File: config.mk
export PLATFORM = ihp-sg13g2
export DESIGN_NAME = stack_ctrl
export DESIGN_NICKNAME = d
export VERILOG_FILES = /design/src/rtl/cpu_common_pkg.sv /design/src/rtl/stack_ctrl.sv
export SDC_FILE = /design/constraint.sdc
export NUM_CORES = 1
export LEC_CHECK = 0
export ABC_AREA = 0
export BUFFER_PORTS_ARGS = -buffer_cell sg13g2_buf_2
export CORE_ASPECT_RATIO = 1.1
export CORE_MARGIN = 22
export CORE_UTILIZATION = 58
export DETAILED_ROUTE_END_ITERATION = 10
export PLACE_DENSITY = 0.95
export SYNTH_ARGS = -nofsm -noshare
export SYNTH_HDL_FRONTEND = slang
export SYNTH_SLANG_ARGS = --single-unit
export TNS_END_PERCENT = 20
File: constraint.sdc
create_clock -name clk -period 2.7 [get_ports clk]
set_input_delay 0.405 -clock clk [delete_from_list [all_inputs] [get_ports clk]]
set_output_delay 0.405 -clock clk [all_outputs]
set_load 0.005 [all_outputs]
File: src/rtl/cpu_common_pkg.sv
// Shared CPU types: stack request opcodes, SP adjustment codes and stack limits.
package cpu_common;

  typedef enum logic {
    STACK_PUSH = 1'b0,
    STACK_POP  = 1'b1
  } stack_op_t;

  typedef enum logic [2:0] {
    SP_NOP   = 3'd0,
    SP_INC_1 = 3'd1,
    SP_INC_2 = 3'd2,
    SP_DEC_1 = 3'd3,
    SP_DEC_2 = 3'd4
  } sp_operation_t;

  localparam int unsigned  SP_ADDR_W = 14;
  localparam logic [13:0]  SP_EMPTY  = 14'h3FFF;

  // Room check for a request against the current SP (next free byte, grows down).
  function automatic logic stack_bounds_ok(stack_op_t op, logic word, logic [13:0] sp);
    if (op == STACK_PUSH) return word ? (sp >= 14'd2) : (sp >= 14'd1);
    return word ? (sp <= 14'h3FFD) : (sp <= 14'h3FFE);
  endfunction

endpackage

File: src/rtl/stack_ctrl.sv
// Push/pop sequencer: bounds-checks a request, runs the byte-wide memory
// accesses and issues the matching single-cycle SP adjustment.
module stack_ctrl
  import cpu_common::*;
(
  input  logic          clk,
  input  logic          rst_async,
  input  logic          req_valid,
  output logic          req_ready,
  input  stack_op_t     req_op,
  input  logic          req_word,
  input  logic [15:0]   req_wdata,
  output logic          rsp_valid,
  output logic          rsp_err,
  output logic [15:0]   rsp_rdata,
  input  logic [13:0]   sp_addr,
  output sp_operation_t sp_operation,
  output logic [13:0]   mem_addr,
  output logic          mem_we,
  output logic          mem_re,
  output logic [7:0]    mem_wdata,
  input  logic [7:0]    mem_rdata
);

  typedef enum logic [2:0] {
    IDLE    = 3'd0,
    WR_HI   = 3'd1,
    WR_LO   = 3'd2,
    RD_LO   = 3'd3,
    RD_HI   = 3'd4,
    RD_WAIT = 3'd5,
    DONE    = 3'd6
  } state_t;

  state_t      state_q, state_d;
  stack_op_t   op_q;
  logic        word_q;
  logic [15:0] wdata_q;
  logic [15:0] rdata_q, rdata_d;
  logic        err_q, err_d;
  logic        accept;

  assign accept = (state_q == IDLE) && req_valid;

  // State, latched request and response registers.
  always_ff @(posedge clk or posedge rst_async) begin
    if (rst_async) begin
      state_q <= IDLE;
      op_q    <= STACK_PUSH;
      word_q  <= 1'b0;
      wdata_q <= '0;
      rdata_q <= '0;
      err_q   <= 1'b0;
    end else begin
      state_q <= state_d;
      rdata_q <= rdata_d;
      err_q   <= err_d;
      if (accept) begin
        op_q    <= req_op;
        word_q  <= req_word;
        wdata_q <= req_wdata;
      end
    end
  end

  // Next state, read-data capture and per-state decode of memory/SP outputs.
  always_comb begin
    state_d      = state_q;
    rdata_d      = rdata_q;
    err_d        = err_q;
    req_ready    = 1'b0;
    rsp_valid    = 1'b0;
    mem_addr     = '0;
    mem_we       = 1'b0;
    mem_re       = 1'b0;
    mem_wdata    = '0;
    sp_operation = SP_NOP;
    unique case (state_q)
      IDLE: begin
        req_ready = 1'b1;
        if (req_valid) begin
          // Pushes and errors report zero data, so clear it up front.
          rdata_d = '0;
          if (stack_bounds_ok(req_op, req_word, sp_addr)) begin
            err_d = 1'b0;
            if (req_op == STACK_PUSH) state_d = req_word ? WR_HI : WR_LO;
            else                      state_d = RD_LO;
          end else begin
            err_d   = 1'b1;
            state_d = DONE;
          end
        end
      end
      WR_HI: begin
        mem_addr  = sp_addr;
        mem_wdata = wdata_q[15:8];
        mem_we    = 1'b1;
        state_d   = WR_LO;
      end
      WR_LO: begin
        // SP hasn't moved after WR_HI, so the low byte of a word sits at sp-1.
        mem_addr     = word_q ? (sp_addr - 14'd1) : sp_addr;
        mem_wdata    = wdata_q[7:0];
        mem_we       = 1'b1;
        sp_operation = word_q ? SP_DEC_2 : SP_DEC_1;
        state_d      = DONE;
      end
      RD_LO: begin
        mem_addr = sp_addr + 14'd1;
        mem_re   = 1'b1;
        state_d  = word_q ? RD_HI : RD_WAIT;
      end
      RD_HI: begin
        mem_addr      = sp_addr + 14'd2;
        mem_re        = 1'b1;
        rdata_d[7:0]  = mem_rdata;
        state_d       = RD_WAIT;
      end
      RD_WAIT: begin
        if (word_q) rdata_d[15:8] = mem_rdata;
        else        rdata_d       = {8'h00, mem_rdata};
        sp_operation = word_q ? SP_INC_2 : SP_INC_1;
        state_d      = DONE;
      end
      DONE: begin
        rsp_valid = 1'b1;
        state_d   = IDLE;
      end
      default: state_d = IDLE;
    endcase
  end

  assign rsp_err   = (state_q == DONE) && err_q;
  assign rsp_rdata = rdata_q;

  logic unused_op;
  assign unused_op = (op_q == STACK_POP);

endmodule

File: ihp-sg13g2_excerpts/config.mk
# From ihp-sg13g2/config.mk (excerpt)
# A value set with ?= is a default, which the design's own settings replace.
export DONT_USE_CELLS += \
sg13g2_lgcp_1 \
sg13g2_sighold \
sg13g2_slgcp_1 \
sg13g2_dfrbp_2
export MIN_ROUTING_LAYER    ?= Metal2
export MAX_ROUTING_LAYER    ?= Metal5
File: ihp-sg13g2_excerpts/tech.lef
# From ihp-sg13g2/lef/sg13g2_tech.lef (excerpt)
LAYER Metal1
  TYPE ROUTING ;
  DIRECTION HORIZONTAL ;
  PITCH 0.42 ;
  WIDTH 0.16 ;
END Metal1
LAYER Metal2
  TYPE ROUTING ;
  DIRECTION VERTICAL ;
  PITCH 0.48 ;
  WIDTH 0.20 ;
END Metal2
LAYER Metal3
  TYPE ROUTING ;
  DIRECTION HORIZONTAL ;
  PITCH 0.42 ;
  WIDTH 0.20 ;
END Metal3
LAYER Metal4
  TYPE ROUTING ;
  DIRECTION VERTICAL ;
  PITCH 0.48 ;
  WIDTH 0.20 ;
END Metal4
LAYER Metal5
  TYPE ROUTING ;
  DIRECTION HORIZONTAL ;
  PITCH 0.42 ;
  WIDTH 0.20 ;
END Metal5
# From ihp-sg13g2/lef/sg13g2_stdcell.lef (excerpt)
SITE CoreSite
  CLASS CORE ;
  SIZE 0.48 BY 3.78 ;
END CoreSite
File: ihp-sg13g2_excerpts/setRC.tcl
# From ihp-sg13g2/setRC.tcl (excerpt)
# Resistance in kohm and capacitance in pF, per um of wire. Final timing uses extracted values instead.
set_layer_rc -layer Metal2 -resistance 2.53519E-03 -capacitance 1.69121E-04
set_layer_rc -layer Metal3 -resistance 1.54329E-03 -capacitance 1.82832E-04
set_layer_rc -layer Metal4 -resistance 6.31424E-04 -capacitance 1.66454E-04
set_layer_rc -layer Metal5 -resistance 6.84051E-04 -capacitance 8.57431E-05
set_wire_rc -signal -resistance 2.07259E-03 -capacitance 1.73072E-04
set_wire_rc -clock -resistance 2.48603E-03 -capacitance 1.44812E-04
File: ihp-sg13g2_excerpts/cells.lib
/* Parts of the Liberty data used for synthesis and timing (excerpt, values as in the source).
   Cells: for some kinds of gate, the type with the most total area after synthesis. Some cells of
   the worst setup path after layout are included. Delay tables are given for some arcs of that
   path, cut to the rows and columns near its slews and loads. The other tables are samples, cut to
   their first index points. Other cells, attributes and tables are omitted. */
/* ihp-sg13g2/lib/sg13g2_stdcell_typ_1p20V_25C.lib */
library (sg13g2_stdcell_typ_1p20V_25C) {
  delay_model : table_lookup;
  capacitive_load_unit (1,pf);
  leakage_power_unit : "1pW";
  time_unit : "1ns";
  voltage_unit : "1V";
  nom_temperature : 25;
  nom_voltage : 1.2;
  operating_conditions (sg13g2_stdcell_typ_1p20V_25C) {
    process : 1;
    temperature : 25;
    voltage : 1.2;
  }
  power_lut_template (POWER_7x7ds1) {
    variable_1 : input_transition_time;
    variable_2 : total_output_net_capacitance;
  }
  lu_table_template (TIMING_DELAY_7x7ds1) {
    variable_1 : input_net_transition;
    variable_2 : total_output_net_capacitance;
  }
  power_lut_template (passive_POWER_7x1ds1) {
    variable_1 : input_transition_time;
  }
  cell (sg13g2_a22oi_1) {
    area : 10.8486;
    cell_leakage_power : 138.865;
    pin (Y) {
      direction : "output";
      function : "!((A1*A2)+(B1*B2))";
    }
    pin (A1) {
      direction : "input";
      capacitance : 0.00310361;
    }
    pin (A2) {
      direction : "input";
      capacitance : 0.00309569;
    }
    pin (B1) {
      direction : "input";
      capacitance : 0.00303787;
    }
    pin (B2) {
      direction : "input";
      capacitance : 0.00301539;
    }
  }
  cell (sg13g2_and4_1) {
    area : 14.5152;
    pin (X) {
      direction : "output";
      function : "(A*B*C*D)";
      timing () {
        related_pin : "A";
        timing_sense : positive_unate;
        timing_type : combinational;
        cell_rise (TIMING_DELAY_7x7ds1) {
          index_1 ("0.0966, 0.174");
          index_2 ("0.001, 0.0234");
          values ( \
            "0.14386, 0.227413", \
            "0.168425, 0.252895" \
          );
        }
      }
    }
    pin (A) {
      direction : "input";
      capacitance : 0.00236977;
    }
    pin (B) {
      direction : "input";
      capacitance : 0.00249579;
    }
    pin (C) {
      direction : "input";
      capacitance : 0.00249119;
    }
    pin (D) {
      direction : "input";
      capacitance : 0.00249915;
    }
  }
  cell (sg13g2_buf_2) {
    area : 9.072;
    pin (X) {
      direction : "output";
      function : "A";
      timing () {
        related_pin : "A";
        timing_sense : positive_unate;
        timing_type : combinational;
        cell_rise (TIMING_DELAY_7x7ds1) {
          index_1 ("0.0186, 0.0966, 0.174");
          index_2 ("0.001, 0.0468");
          values ( \
            "0.0560683, 0.126202", \
            "0.0935084, 0.164723", \
            "0.117733, 0.190429" \
          );
        }
      }
    }
    pin (A) {
      direction : "input";
      capacitance : 0.00261926;
    }
  }
  cell (sg13g2_dfrbpq_1) {
    area : 48.9888;
    cell_leakage_power : 510.516;
    pin (Q) {
      direction : "output";
      function : "IQ";
    }
    pin (CLK) {
      direction : "input";
      capacitance : 0.00276968;
      internal_power () {
        rise_power (passive_POWER_7x1ds1) {
          index_1 ("0.0186, 0.0966");
          values ( \
            "0.0110468, 0.0106605" \
          );
        }
      }
    }
    pin (D) {
      direction : "input";
      capacitance : 0.00141962;
    }
    pin (RESET_B) {
      direction : "input";
      capacitance : 0.00508666;
    }
    ff (IQ,IQN) {
      clear : "RESET_B'";
      clocked_on : "CLK";
      next_state : "D";
    }
  }
  cell (sg13g2_mux2_1) {
    area : 18.144;
    cell_leakage_power : 246.339;
    pin (X) {
      direction : "output";
      function : "(!S*A0)+(S*A1)";
      internal_power () {
        related_pin : "S";
        rise_power (POWER_7x7ds1) {
          index_1 ("0.0186, 0.0966");
          index_2 ("0.001, 0.0234");
          values ( \
            "0.00907677, 0.00945737", \
            "0.00898543, 0.00934673" \
          );
        }
      }
    }
    pin (A0) {
      direction : "input";
      capacitance : 0.00278055;
    }
    pin (A1) {
      direction : "input";
      capacitance : 0.00288461;
    }
    pin (S) {
      direction : "input";
      capacitance : 0.00505031;
    }
  }
  cell (sg13g2_nand2_1) {
    area : 7.2576;
    cell_leakage_power : 81.2456;
    pin (Y) {
      direction : "output";
      function : "!(A*B)";
    }
    pin (A) {
      direction : "input";
      capacitance : 0.00288593;
    }
    pin (B) {
      direction : "input";
      capacitance : 0.00297812;
    }
  }
  cell (sg13g2_nand4_1) {
    area : 10.8864;
    pin (Y) {
      direction : "output";
      function : "!(A*B*C*D)";
      timing () {
        related_pin : "C";
        timing_sense : negative_unate;
        timing_type : combinational;
        cell_fall (TIMING_DELAY_7x7ds1) {
          index_1 ("0.0966, 0.174");
          index_2 ("0.001, 0.0234");
          values ( \
            "0.10484, 0.287102", \
            "0.122763, 0.31317" \
          );
        }
      }
    }
    pin (A) {
      direction : "input";
      capacitance : 0.00287103;
    }
    pin (B) {
      direction : "input";
      capacitance : 0.00301034;
    }
    pin (C) {
      direction : "input";
      capacitance : 0.00302907;
    }
    pin (D) {
      direction : "input";
      capacitance : 0.00299934;
    }
  }
  cell (sg13g2_nor2b_1) {
    area : 9.072;
    pin (Y) {
      direction : "output";
      function : "!(A+!B_N)";
      timing () {
        related_pin : "B_N";
        timing_sense : positive_unate;
        timing_type : combinational;
        cell_fall (TIMING_DELAY_7x7ds1) {
          index_1 ("0.0966, 0.174, 0.3294");
          index_2 ("0.001, 0.0234");
          values ( \
            "0.0923238, 0.147495", \
            "0.113054, 0.169206", \
            "0.141796, 0.200574" \
          );
        }
      }
    }
    pin (A) {
      direction : "input";
      capacitance : 0.00292348;
    }
    pin (B_N) {
      direction : "input";
      capacitance : 0.00226593;
    }
  }
  cell (sg13g2_o21ai_1) {
    area : 9.072;
    cell_leakage_power : 126.64;
    pin (Y) {
      direction : "output";
      function : "!((A1+A2)*B1)";
      timing () {
        related_pin : "A2";
        timing_sense : negative_unate;
        timing_type : combinational;
        cell_rise (TIMING_DELAY_7x7ds1) {
          index_1 ("0.174, 0.3294");
          index_2 ("0.001, 0.0234");
          values ( \
            "0.108542, 0.286795", \
            "0.138326, 0.351492" \
          );
        }
      }
    }
    pin (A1) {
      direction : "input";
      capacitance : 0.00337155;
    }
    pin (A2) {
      direction : "input";
      capacitance : 0.0033406;
    }
    pin (B1) {
      direction : "input";
      capacitance : 0.00320963;
    }
  }
}
# Cells and area after synthesis, for the excerpt's cell types
# synth_cell_usage
lib_cell	count	total_area_um2
dfrbpq_1	37	1812.6
mux2_1	21	381.0
o21ai_1	37	335.7
nand2_1	44	319.3
a22oi_1	19	206.1
nand4_1	10	108.9
nor2b_1	11	99.8
buf_2	5	45.4
and4_1	1	14.5
types not in the excerpt (26)	154	1515.0
total	339	4838.3

# Slew, load and delay along the final worst setup path
# Extracted parasitics: loads include the wires, and delays are computed at the effective capacitance, not at the whole load.
# layout_path_start
path_kind	input -> output
port_arrival_ns	0.4050
# layout_arcs
lib_cell	pins	edges	input_wire_delay_ns	input_transition_ns	load_cap_pF	cell_delay_ns
buf_2	A to X	rise to rise	0.0001	0.0001	0.0063	0.0553
buf_1	A to X	rise to rise	0.0000	0.0238	0.0398	0.1630
and4_1	A to X	rise to rise	0.0004	0.1671	0.0153	0.2200
buf_1	A to X	rise to rise	0.0002	0.0865	0.0308	0.1652
nand3_1	A to Y	rise to fall	0.0004	0.1313	0.0177	0.1928
o21ai_1	A2 to Y	fall to rise	0.0001	0.1761	0.0044	0.1359
nand4_1	C to Y	rise to fall	0.0000	0.1012	0.0047	0.1357
nor2b_1	B_N to Y	fall to fall	0.0000	0.1037	0.0034	0.1001
buf_2	A to X	fall to fall	0.0000	0.0365	0.0077	0.0784
# layout_capture
arrival_ns	1.6528
required_time_ns	2.2950
path_slack_ns	0.6422

==> results.md <==
* Most area-hungry cell type in the Yosys netlist: sg13g2_dfrbpq_1
* Count of nets left with antenna violations after detail routing at 0
* Number of buffers on the longest clock path at 2
* Fill cell total of the finished layout at 410
* Die boundary width at 131 um
* Area delta synth->final at 19.4%
* Pins over their fanout limit at 0
* Power share of the sequential group at 46.1%
* Via count of the first global-routing pass at 2708
* Ratio of final minimum period to clock period at 76.2%
* Fraction of layout cells with a size suffix above 1 at 24.5%
* GR Overflow Total at 0
* Row Count at 25
* Antenna violations before repair at 0
* Maximum resistive drop on vdd at 2820 uV
* Part of the total power dissipated in combinational logic at 44.6%
* Tap cell count at 0
* Detailed Place HPWL at 9.69 mm
* Worst slew pin tran at 0.381 ns
* GRT Util Overall at 8.94%
* Pre-CTS WS at 0.669 ns
* Final critical-path required period at 2.06 ns
* Mapped Nets at 382
* Starting density of the core at 58.9%
* Number of input and output port buffers inserted at 88
* Status: complete, no violations
* Setup Viol. Count Final at 0
* H-tree depth at 3
* Switching part of the total at 32.8%
* Detailed-route DRC error count at 0
* Number of gates given a new drive strength after cts at 0
* Critical path data arrival time at 1.65 ns
* Kind of path behind the tightest hold check: flip-flop to flip-flop
* Kind of capture point of the worst setup path: primary output
* Cts hold-fix bufs at 0
* CTS tree: done
* Slack of the worst reg-to-reg path at 1.20 ns
* Primary flip-flop cell chosen by synthesis mapping: sg13g2_dfrbpq_1
* Psw at 0.000860 W
* Clock edge transition at the registers on the reported setup and hold paths at 0.04 ns
* Highest clock rate at 486 MHz
* # IOs at 89
* Slew Limit Headroom at 84.8%
* Post-CTS repair timing setup buffer count at 0
* Die Span Y at 140 um
* Synth Area per Inst at 14.3 um^2
* Count of pins over their slew limit at 0
* Number of CTS-inserted buffers at 9
* Number of max-cap violations at 0
* Syn Inst Count at 339
* Final Core Density at 70.4%
* Category of the most critical setup path: primary input to primary output
* Vias at 2948
* Wire length of the first global-routing pass at 18.4 mm
* Clock network fraction of total power at 9.4%
* Number of search-and-repair iterations in the first detailed-routing pass at 4
* Post-layout worst setup margin at 0.642 ns
* Number of distinct library cells after synthesis at 35
* Number of DRC markers in iteration 0 at 325
* Maximum clock skew at final layout at 0.00399 ns
* Overall routed net length at 11.9 mm
* Share of synthesized area occupied by flip-flops and latches at 37.5%
* Final hold slack at 0.290 ns
* Setup repair after global routing missed its margin: false
* Gpl congestion at 0.539
* Required @ worst endpoint at 2.30 ns
* Area of the core region at 8210 um^2
* Clock latency on the worst-skew pair at 0.22 ns
* Routed WL per cell at 26.5 um
* Top fanout value on the critical path at 8
* Root Buffer: sg13g2_buf_4
* Category of the worst setup path launch point: primary input
* Static Leakage at 185 nW
* Count of state elements after synthesis at 37
* Mapped Area at 4840 um^2
* Non-Filler Cell Area, Final at 5780 um^2
* Endpoints failing hold at 0
* Setup Total Neg Slack at 0 ns
* Final #Nets at 491
* Count of inserted antenna diode cells at 0
* P_int at 0.00176 W
* Maximum number of pins on one net before global-route repair at 9
* Die ar. at 18300 um^2
* Number of vias per cell after detailed routing at 6.57
* Post-DP Area at 5630 um^2
* Count of yosys warnings during synthesis at 1
* CTS sink count at 37
* Fraction of post-synthesis cell area in the top cell type by area at 37.5%
* Power Dens Cells at 454 nW/um^2
* Top cells by area, synth: sg13g2_dfrbpq_1 37%, sg13g2_mux2_1 7.9%, sg13g2_o21ai_1 6.9%
[final timing paths]
path / end / start / depth (start not counted)
max: mem_addr[11] / sp_addr[4] / 9
min: rsp_rdata[3] / rsp_rdata[3] / 2
max reg2reg: err_q / state_q[2] / 7
min reg2reg: rsp_rdata[3] / rsp_rdata[3] / 2
max in group asynchronous: wdata_q[13] / rst_async / 4
min in group asynchronous: rsp_rdata[9] / rst_async / 2
[stage by stage]
| stage | instances | total power (W) |
|---|---|---|
| detailed placement | 437 | 0.00238 |
| global route | 449 | 0.00278 |
| floorplan | 339 | 0.00192 |
| finish | 449 | 0.00262 |
| CTS | 449 | 0.00263 |
| global placement | 437 | 0.00232 |
[metal layers]
layer	vias to the layer above	share of wire (%)	routed length, um	track usage [%]
Metal5	-	0.067	8	0
Metal4	3	5.2	625	0
Metal3	153	39	4700	12.1
Metal2	1356	55	6580	25.4
Metal1	1436	-	-	-
[kinds of logic (layout without fill, tap and decap cells)]
logic type | count (synthesis) | count (layout) | share of synthesized area [%]
compound gates | 82 | 82 | 17.0
xor+xnor | 8 | 8 | 2.40
buf+inv | 42 | 152 | 7.16
flops | 37 | 37 | 37.5
mux | 22 | 22 | 8.29
simple gates | 148 | 148 | 27.7
[power by group through the flow]
| stage | Sequential (W) | Combinational [W] | Clock, W |
|---|---|---|---|
| global placement | 0.00120 | 0.00112 | 0 |
| finish | 0.00121 | 0.00117 | 0.000245 |
| global route | 0.00122 | 0.00129 | 0.000271 |
| floorplan | 0.00119 | 0.000731 | 0 |
| detailed placement | 0.00122 | 0.00116 | 0 |
| CTS | 0.00121 | 0.00117 | 0.000251 |
[critical path, cell delays in order]
cell and delay, ns:
sg13g2_buf_2 0.06, sg13g2_buf_1 0.16, sg13g2_and4_1 0.22, sg13g2_buf_1 0.17, sg13g2_nand3_1 0.19, sg13g2_o21ai_1 0.14, sg13g2_nand4_1 0.14, sg13g2_nor2b_1 0.10
sg13g2_buf_2 0.08
[synth_stat cells (all sizes together), types with 2 or more instances]
cell type  number
mux2           22
nand3          12
buf            22
nor2b          12
xnor2           6
inv            20
nor3            8
or2             5
nor4            6
dfrbpq         37
nor2           23
a21o            3
nand4          10
nand2          45
and3            6
and2           13
a21oi          17
xor2            2
a221oi          6
a22oi          19
nand2b          5
o21ai          37
[cell type report]
cell class	instances	area [um^2]	share of cell area (%)
Clock buffer	9	131	2.26
Clock inverter	3	16.3	0.283
Inverter	20	109	1.88
Multi-Input combinational cell	260	2680	46.4
Sequential cell	37	1810	31.4
Timing Repair Buffer	120	1030	17.8
[sequential cells by signal (all words and copies together) (netlist names)]
name / count
word_q: 1
err_q: 1
wdata_q: 16
state_q: 3
rsp_rdata: 16
[cell usage in the layout, fill, tap and decap left out, types with 9 or more instances in the layout]
cell type / synthesis / layout
sg13g2_buf_2: 5 / 88
sg13g2_nand2_1: 44 / 44
sg13g2_o21ai_1: 37 / 37
sg13g2_dfrbpq_1: 37 / 37
sg13g2_buf_1: 10 / 32
sg13g2_inv_1: 20 / 23
sg13g2_nor2_1: 23 / 23
sg13g2_mux2_1: 21 / 21
sg13g2_a22oi_1: 19 / 19
sg13g2_a21oi_1: 17 / 17
sg13g2_nand3_1: 12 / 12
sg13g2_and2_1: 12 / 12
sg13g2_nor2b_1: 11 / 11
sg13g2_nand4_1: 10 / 10
sg13g2_buf_4: 5 / 9
Power figures use the tool's default switching activity.
